### src/rtl/vpg_mode_ctrl_pkg.sv
// Shared types and helpers for the VPG mode controller: FSM state encoding,
// mode-code validity and counter sizing.
package vpg_mode_ctrl_pkg;

  typedef enum logic [2:0] {
    ST_IDLE        = 3'd0,
    ST_DEBOUNCE    = 3'd1,
    ST_ISSUE       = 3'd2,
    ST_WAIT_UNLOCK = 3'd3,
    ST_WAIT_LOCK   = 3'd4,
    ST_SETTLE      = 3'd5
  } vpg_state_e;

  // Codes 4 and 7 have no timing table behind them.
  function automatic logic mode_valid(input logic [2:0] m);
    return (m != 3'd4) && (m != 3'd7);
  endfunction

  // Width that holds 0..n-1, never narrower than one bit.
  function automatic int cnt_width(input int n);
    return (n <= 2) ? 1 : $clog2(n);
  endfunction

  function automatic int imax(input int a, input int b);
    return (a > b) ? a : b;
  endfunction

endpackage

### src/rtl/vpg_sel_debounce.sv
// Mode-select synchroniser plus candidate tracking: a candidate is accepted once
// it has been held unchanged for DEBOUNCE_CYCLES clocks while the FSM is debouncing.
module vpg_sel_debounce
  import vpg_mode_ctrl_pkg::*;
#(
  parameter logic [2:0] INIT_MODE       = 3'd0,
  parameter int         DEBOUNCE_CYCLES = 50000
) (
  input  logic       clk,
  input  logic       reset,
  input  logic [2:0] mode_sel,
  input  logic [2:0] timing_mode,
  input  logic       load,
  input  logic       run,
  output logic       pending,
  output logic       accept,
  output logic [2:0] cand
);

  localparam int            CW   = cnt_width(DEBOUNCE_CYCLES);
  localparam logic [CW-1:0] LAST = CW'(DEBOUNCE_CYCLES - 1);

  logic [2:0]    sel_m;
  logic [2:0]    sel_s;
  logic [CW-1:0] cnt;

  always_ff @(posedge clk or posedge reset) begin
    if (reset) begin
      sel_m <= INIT_MODE;
      sel_s <= INIT_MODE;
    end else begin
      sel_m <= mode_sel;
      sel_s <= sel_m;
    end
  end

  assign pending = mode_valid(sel_s) && (sel_s != timing_mode);

  // Candidate is frozen outside IDLE/DEBOUNCE so ISSUE and retries use it as-is.
  always_ff @(posedge clk or posedge reset) begin
    if (reset) begin
      cand <= INIT_MODE;
      cnt  <= '0;
    end else if (load) begin
      cand <= sel_s;
      cnt  <= '0;
    end else if (run) begin
      if (sel_s != cand) begin
        cand <= sel_s;
        cnt  <= '0;
      end else if (cnt != LAST) begin
        cnt <= cnt + CW'(1);
      end
    end
  end

  assign accept = run && pending && (sel_s == cand) && (cnt == LAST);

endmodule

### src/rtl/vpg_mode_ctrl.sv
// VPG mode controller: debounced mode acceptance, clk_en-aligned change strobe,
// and pixel-PLL relock sequencing that gates vid_reset.
module vpg_mode_ctrl
  import vpg_mode_ctrl_pkg::*;
#(
  parameter logic [2:0] INIT_MODE       = 3'd0,
  parameter int         DEBOUNCE_CYCLES = 50000,
  parameter int         UNLOCK_TIMEOUT  = 4096,
  parameter int         LOCK_TIMEOUT    = 1048576,
  parameter int         SETTLE_CYCLES   = 1024
) (
  input  logic       clk,
  input  logic       reset,
  input  logic       clk_en,
  input  logic [2:0] mode_sel,
  input  logic       pll_locked,
  output logic [2:0] timing_mode,
  output logic       timing_mode_change,
  output logic       vid_reset,
  output logic       busy,
  output logic       lock_err
);

  localparam int            CW          = cnt_width(imax(UNLOCK_TIMEOUT, imax(LOCK_TIMEOUT, SETTLE_CYCLES)));
  localparam logic [CW-1:0] UNLOCK_LAST = CW'(UNLOCK_TIMEOUT - 1);
  localparam logic [CW-1:0] LOCK_LAST   = CW'(LOCK_TIMEOUT - 1);
  localparam logic [CW-1:0] SETTLE_LAST = CW'(SETTLE_CYCLES - 1);

  vpg_state_e    state_q, state_n;
  logic [CW-1:0] cnt_q, cnt_n;
  logic [2:0]    mode_q, mode_n;
  logic          chg_q, chg_n;
  logic          err_q, err_n;
  logic          lock_m, lock_s;
  logic          pending, accept;
  logic [2:0]    cand;

  always_ff @(posedge clk or posedge reset) begin
    if (reset) begin
      lock_m <= 1'b0;
      lock_s <= 1'b0;
    end else begin
      lock_m <= pll_locked;
      lock_s <= lock_m;
    end
  end

  vpg_sel_debounce #(
    .INIT_MODE       (INIT_MODE),
    .DEBOUNCE_CYCLES (DEBOUNCE_CYCLES)
  ) u_sel_debounce (
    .clk         (clk),
    .reset       (reset),
    .mode_sel    (mode_sel),
    .timing_mode (mode_q),
    .load        (state_q == ST_IDLE),
    .run         (state_q == ST_DEBOUNCE),
    .pending     (pending),
    .accept      (accept),
    .cand        (cand)
  );

  always_ff @(posedge clk or posedge reset) begin
    if (reset) begin
      state_q <= ST_WAIT_LOCK;
      cnt_q   <= '0;
      mode_q  <= INIT_MODE;
      chg_q   <= 1'b0;
      err_q   <= 1'b0;
    end else begin
      state_q <= state_n;
      cnt_q   <= cnt_n;
      mode_q  <= mode_n;
      chg_q   <= chg_n;
      err_q   <= err_n;
    end
  end

  always_comb begin
    state_n = state_q;
    cnt_n   = (cnt_q == '1) ? cnt_q : cnt_q + CW'(1);
    mode_n  = mode_q;
    chg_n   = chg_q && !clk_en;
    err_n   = err_q;
    case (state_q)
      ST_IDLE: begin
        cnt_n = '0;
        if (!lock_s)      state_n = ST_WAIT_LOCK;
        else if (pending) state_n = ST_DEBOUNCE;
      end
      ST_DEBOUNCE: begin
        cnt_n = '0;
        if (!lock_s)       state_n = ST_WAIT_LOCK;
        else if (!pending) state_n = ST_IDLE;
        else if (accept)   state_n = ST_ISSUE;
      end
      ST_ISSUE: begin
        cnt_n = '0;
        // Waiting for a clear strobe keeps each request to a single clk_en edge.
        if (clk_en && !chg_q) begin
          mode_n  = cand;
          chg_n   = 1'b1;
          state_n = ST_WAIT_UNLOCK;
        end
      end
      ST_WAIT_UNLOCK: begin
        if (!lock_s || cnt_q == UNLOCK_LAST) begin
          state_n = ST_WAIT_LOCK;
          cnt_n   = '0;
        end
      end
      ST_WAIT_LOCK: begin
        if (lock_s) begin
          state_n = ST_SETTLE;
          cnt_n   = '0;
        end else if (cnt_q == LOCK_LAST) begin
          err_n   = 1'b1;
          state_n = ST_ISSUE;
          cnt_n   = '0;
        end
      end
      ST_SETTLE: begin
        if (!lock_s) begin
          state_n = ST_WAIT_LOCK;
          cnt_n   = '0;
        end else if (cnt_q == SETTLE_LAST) begin
          err_n   = 1'b0;
          state_n = ST_IDLE;
          cnt_n   = '0;
        end
      end
      default: begin
        state_n = ST_WAIT_LOCK;
        cnt_n   = '0;
      end
    endcase
  end

  // Video keeps running while a new selection is only being debounced.
  assign vid_reset          = !(lock_s && (state_q == ST_IDLE || state_q == ST_DEBOUNCE));
  assign busy               = (state_q != ST_IDLE);
  assign timing_mode        = mode_q;
  assign timing_mode_change = chg_q;
  assign lock_err           = err_q;

endmodule

### config.mk
export PLATFORM = asap7
export DESIGN_NAME = vpg_mode_ctrl
export DESIGN_NICKNAME = d
export VERILOG_FILES = /design/src/rtl/vpg_mode_ctrl_pkg.sv /design/src/rtl/vpg_sel_debounce.sv /design/src/rtl/vpg_mode_ctrl.sv
export SDC_FILE = /design/constraint.sdc
export NUM_CORES = 1
export LEC_CHECK = 0
export ABC_AREA = 1
export BUFFER_PORTS_ARGS = -buffer_cell BUFx4_ASAP7_75t_R
export CAP_MARGIN = 5
export CORE_MARGIN = 3
export CORE_UTILIZATION = 67
export CORNER = BC
export DETAILED_ROUTE_END_ITERATION = 12
export PLACE_DENSITY = 0.9
export SYNTH_ARGS = -nofsm -noshare
export SYNTH_HDL_FRONTEND = slang
export SYNTH_SLANG_ARGS = --single-unit
### constraint.sdc
# times in ps, capacitances in fF
create_clock -name clk -period 602 [get_ports clk]
set_input_delay 60.2 -clock clk [delete_from_list [all_inputs] [get_ports clk]]
set_output_delay 60.2 -clock clk [all_outputs]
set_load 3 [all_outputs]
# --- Word level (Yosys, flattened, before mapping) ---
# Cells that the tools add are included.
word_totals:
  ramBits: 0
  reg_bits: 55
  memories: 0
  in_bits: 7
  mem_bits_ro: 0
  wordCells: 96
  latchBits: 0
classes:
  n_div: 0
  mul: 0
  n_addsub: 2
  magnitude_cmp: 0
  reduce_logical: 25
  shift: 0
  bitwise_logic: 0
  n_mux: 33
  n_eq_ne: 25
op_table:
  columns: ["cell", "n"]
  rows:
  - ["$mux W20", 6]
  - ["$mux W16", 4]
  - ["$pmux W20 S3", 1]
  - ["$mux W3", 14]
  - ["$add A20 B1 Y20 const B", 1]
  - ["$eq A20 B10 Y1 const B", 1]
  - ["$eq A20 B12 Y1 const B", 1]
  - ["$eq A20 B20 Y1 const B", 1]
  - ["$pmux W3 S6", 1]
  - ["$add A16 B1 Y16 const B", 1]
  - ["$eq A16 B16 Y1 const B", 1]
  - ["$ne A16 B16 Y1 const B", 1]
  - ["$ne A3 B3 Y1 const B", 5]
  - ["$ne A2 B2 Y1 const B", 6]
  - ["$logic_and A1 B1 Y1", 8]
  - ["$eq A3 B2 Y1 const B", 2]
  - ["$eq A3 B3 Y1 const B", 2]
  - ["$mux W1", 6]
  - ["$ne A3 B3 Y1", 2]
  - ["$reduce_and A2 Y1", 3]
  - ["$reduce_and A6 Y1", 1]
  - ["$reduce_bool A2 Y1", 3]
  - ["$reduce_bool A3 Y1", 2]
  - ["$reduce_and A5 Y1", 1]
  - ["7 further kinds", 11]

# --- Longest topological paths before layout ---
depth:
  ltp_word: 10
  ltp_mapped: 10

# --- Modules after synthesis ---
# A second synthesis with hierarchy kept.
unflattened:
  cells_unflattened: 410
  hier_area_um2: 54.427
modules_own_cells:
  columns: ["mod", "cells_per_inst", "n_inst", "area_each_um2"]
  rows:
  - ["vpg_mode_ctrl", 201, 1, 27.760]
  - ["vpg_sel_debounce", 209, 1, 26.667]

# --- Worst setup path after synthesis ---
# OpenSTA, ideal clock, no wires.
synth_timing:
  kind: "reg2reg"
  startpoint: "register cnt_q[4]"
  endpoint: "register cnt_q[7]"
  t_required_ps: 587.2
  path_buffers: 1
  setup_ps: 14.8
  path_slack_ps: 378.7
  path_stages_with_launch: 11
  arrival_time_ps: 208.5
  path_cell_list: "DFFASRHQNx1 > NOR2x2 > NAND2x2 > NOR2x2 > NAND2x2 > NOR2x2 > AOI21x1 > NAND2x1 > NAND2x2 > BUFx6f > AND3x2"
synth_between:
  elab_chain_cells: 5
  word_cells_on_any_way: 12
synth_rtl:
  columns: ["element", "line", "text"]
  rows:
  - ["start: declaration", "vpg_mode_ctrl.sv:30", "logic [CW-1:0] cnt_q, cnt_n;"]
  - ["start signal: assignment", "vpg_mode_ctrl.sv:72", "cnt_q <= cnt_n;"]
  - ["$add A20 B1 Y20 or $eq A20 B20 Y1 (tied branches)", "vpg_mode_ctrl.sv:81, vpg_mode_ctrl.sv:116", null]
  - ["$mux W20", "vpg_mode_ctrl.sv:81", "cnt_n = (cnt_q == '1) ? cnt_q : cnt_q + CW'(1);"]
  - ["$mux W20 (on tied branches)", "vpg_mode_ctrl.sv:126, vpg_mode_ctrl.sv:116", null]
  - ["$mux W20 (on tied branches)", "vpg_mode_ctrl.sv:123, vpg_mode_ctrl.sv:113", null]
  - ["$pmux W20 S3 *", "vpg_mode_ctrl.sv:85", "case (state_q)"]
  - ["named net cnt_n[7]", "vpg_mode_ctrl.sv:30", null]
# The timed path passes the listed nets; every way through them passes the cells marked *.
# A chain may end at the register's enable or synchronous reset.

# --- Final worst setup path ---
layout_timing:
  startpoint: "register u_sel_debounce.sel_s[2]"
  endpoint: "register u_sel_debounce.cnt[12]"
layout_between:
  elab_chain_cells: 4
  word_cells_on_any_way: 6
layout_rtl:
  columns: ["element", "line", "text"]
  rows:
  - ["start: declaration", "vpg_sel_debounce.sv:24", "logic [2:0] sel_s;"]
  - ["start signal: assignment", "vpg_sel_debounce.sv:33", "sel_s <= sel_m;"]
  - ["$ne A3 B3 Y1 *", "vpg_sel_debounce.sv:48", "if (sel_s != cand) begin"]
  - ["$mux W16", "vpg_sel_debounce.sv:48", null]
  - ["$mux W16", "vpg_sel_debounce.sv:47", "end else if (run) begin"]
  - ["$mux W16", "vpg_sel_debounce.sv:44", "end else if (load) begin"]
  - ["end signal: assignment", "vpg_sel_debounce.sv:52", "cnt <= cnt + CW'(1);"]
  - ["end: declaration", "vpg_sel_debounce.sv:25", "logic [CW-1:0] cnt;"]
# Every way passes the cells marked *; elsewhere a longest branch is shown, timed or not. The select of a mux whose other input is x is not followed.

==> results.txt <==
final worst slack - 319 ps
pre-CTS setup slack - 327 ps
Setup Buffers After CTS - 0
leakage - 27.9 nW
M2 Wirelength - 296 um
first drt pass iteration count - 4
Cells after Synth - 376
root buf cell - BUFx2
Power Total - 440 uW
WP data arrival - 315 ps
hold_ws - 15.9 ps
footprint of the multi-input gates - 28.4 sq um
Fin. Hold Viols - 0
Cells after DPL - 500
drt wl/cell - 1.52 um
Die Span X - 14.9 um
VDD IR max - 3180 uV
Post-Syn Area per Cell - 0.140 sq um
Max-Cap Viols - 0
non-filler instance count after layout - 508
M4 WL post-DR - 64 um
Critical Path, Cell by Cell - XNOR2x2 > AND3x4 > NAND3x1 > OAI21x1 > INVx4 > NAND2x1 > AND2x2
die area - 221 sq um
CTS Buf Count - 5
Die Ht - 14.9 um
CTS max path bufs - 2
largest net degree at the start of global routing - 40
sequential share of the synthesized area - 0.396
initial core utilization - 0.714
clock sink total - 55
Final Wtd Congestion - 0.545
Final ANT Viol Nets - 0
Crit. End Element - flip-flop
skew final - 5.39 ps
Hold Crit Class - primary input to flip-flop
Yosys Warn Count - 1
RSZ-0062 raised after global routing - false
area share of the largest cell type after synthesis - 0.396
via count - 3195
Total Wirelength - 774 um
Area contributors post-synth - DFFASRHQNx1, NAND2x1, NOR2x1
routed wl M3 - 402 um
Reg area - 20.8 sq um
DRT iter0 DRCs - 64
nets - 452
Cell Area, Synth - 52.6 sq um
IO buf count - 13
diode count - 0
global route total overflow - 0
Crit-path slowest cell - OAI21x1
vias in the first global route - 2955
total negative slack - 0 ps
HPWL after DPL - 616 um
min Tclk post-route - 283 ps
status - complete, no violations
Final setup viols - 0
Worst-path clk slew - 37 ps
Max transition margin - 0.505
fill cell total of the finished layout - 367
critical path fanouts, max - 19
first-pass GRT wire length - 1360 um
io pins - 14
TritonCTS clock tree - done
library cells used by synthesis - 35
clock latency on the worst-skew pair - 44 ps
row count - 31
Slew @ Worst Pin - 158 ps
FF-to-FF path depth - 7
share of layout cells above drive strength 1 - 0.217
post-cts sizing count - 0
asr flop ratio synth - 1.00
WP data required - 634 ps
fmax - 3530 MHz
FF+latch count, synth - 55
fin. max-slew vios - 0
hold path cells - 1
htree depth - 2
GRT Total Usage - 0.0444
CTS Hold Bufs - 0
max incr delay on CP - 67 ps
ys flop type - DFFASRHQNx1
Synth-to-Final Area Change - 10.6%
drt drc - 0
vias per cell - 6.29
Yosys top cell by area - DFFASRHQNx1
kind of critical path - flip-flop to flip-flop
core footprint - 73.7 sq um
pwr/cell area - 7560 nW/um^2
Setup crit start kind - flip-flop
Final Cycle Share - 0.471
==> placed cells by master, fill, tap and decap left out, types with 5 or more instances in the layout <==
cell	Yosys	routed
DFFASRHQNx1	55	55
TIEHIx1	1	55
INVx1	54	54
NAND2x1	49	49
NOR2x1	43	43
OAI21x1	27	27
AO21x1	17	17
AND2x2	15	15
AOI21x1	15	15
NAND2x2	13	13
BUFx4	0	13
NAND3x1	11	11
XOR2x2	11	11
AND3x1	9	9
NOR2x2	8	8
OA21x2	7	7
XNOR2x2	6	6
AND3x4	5	5
BUFx2	2	5
==> stage by stage <==
step	instance area, sq um	util
6_report	58.2	0.790
2_1_floorplan	55.0	-
5_1_grt	58.2	0.790
4_1_cts	58.2	0.790
3_5_place_dp	57.4	0.780
3_3_place_gp	57.4	0.780
==> sequential cells by signal (all words and copies together) (netlist names) <==
| signal | flops |
|---|---|
| lock_s | 1 |
| u_sel_debounce.sel_m | 3 |
| lock_m | 1 |
| timing_mode_change | 1 |
| lock_err | 1 |
| u_sel_debounce.cand | 3 |
| state_q | 3 |
| timing_mode | 3 |
| u_sel_debounce.cnt | 16 |
| cnt_q | 20 |
| u_sel_debounce.sel_s | 3 |
==> critical path: cells and delay by family, from the launching register on <==
| family | cells | cell delay, ps |
|---|---|---|
| AOI/OAI and AO/OA | 1 | 67 |
| xor gates and xnor gates | 1 | 27 |
| buffers and inverters | 1 | 43 |
| DFF | 1 | 60 |
| and+or+nand+nor | 4 | 67 |
==> logic make-up (layout without fill, tap and decap cells) <==
logic type             after synthesis  count (layout)  share of synthesized area
buffers and inverters               63              79                     0.0635
AND/OR/NAND/NOR                    169             169                      0.339
XOR/XNOR                            18              18                     0.0552
flip-flops                          55              55                      0.396
AO/OA/AOI/OAI                       70              70                      0.145
other                                1              55                   0.000831
==> cells in the mapped netlist, types with 2 or more instances <==
cell / n
DFFASRHQNx1: 55
INVx1: 54
NAND2x1: 49
NOR2x1: 43
OAI21x1: 27
AO21x1: 17
AND2x2: 15
AOI21x1: 15
NAND2x2: 13
NAND3x1: 11
XOR2x2: 11
AND3x1: 9
NOR2x2: 8
OA21x2: 7
XNOR2x2: 6
AND3x4: 5
NOR3x1: 4
OR4x1: 4
OR2x2: 3
AND3x2: 2
AND4x1: 2
BUFx2: 2
OA211x2: 2
==> area by class of cell <==
type                       count  area share
inverter                      57      0.0443
clock buffer                   6      0.0103
tap                           62      0.0311
tie                           55      0.0413
clock inverter                 2     0.00301
multi-input combinational    257       0.487
sequential                    55       0.358
timing repair buffer          14      0.0243
==> power by group <==
group | total, mW | internal [mW] | leakage [nW] | switching, mW
combinational | 0.226 | 0.0871 | 21.5 | 0.139
sequential | 0.143 | 0.119 | 5.80 | 0.0245
clock | 0.0708 | 0.0255 | 0.576 | 0.0453
==> metal layers <==
| layer | vias to the layer above | track usage | part of all wire |
|---|---|---|---|
| M7 | - | 0 | 0 |
| M6 | 0 | 0 | 0 |
| M5 | 0 | 0.00798 | 0.014 |
| M4 | 12 | 0.0117 | 0.083 |
| M3 | 142 | 0.0905 | 0.52 |
| M2 | 1776 | 0.104 | 0.38 |
| M1 | 1265 | - | - |
==> final timing paths <==
kind                                           to  slack (ps)               startpoint
min in group asynchronous                  lock_m          39                    reset
max reg2reg                u_sel_debounce.cnt[12]         319  u_sel_debounce.sel_s[2]
min reg2reg                                lock_s          30                   lock_m
max in group asynchronous              state_q[2]         448                    reset
max                        u_sel_debounce.cnt[12]         319  u_sel_debounce.sel_s[2]
min                                        lock_m          16               pll_locked
Note: power is estimated with default switching activity, not from simulation.
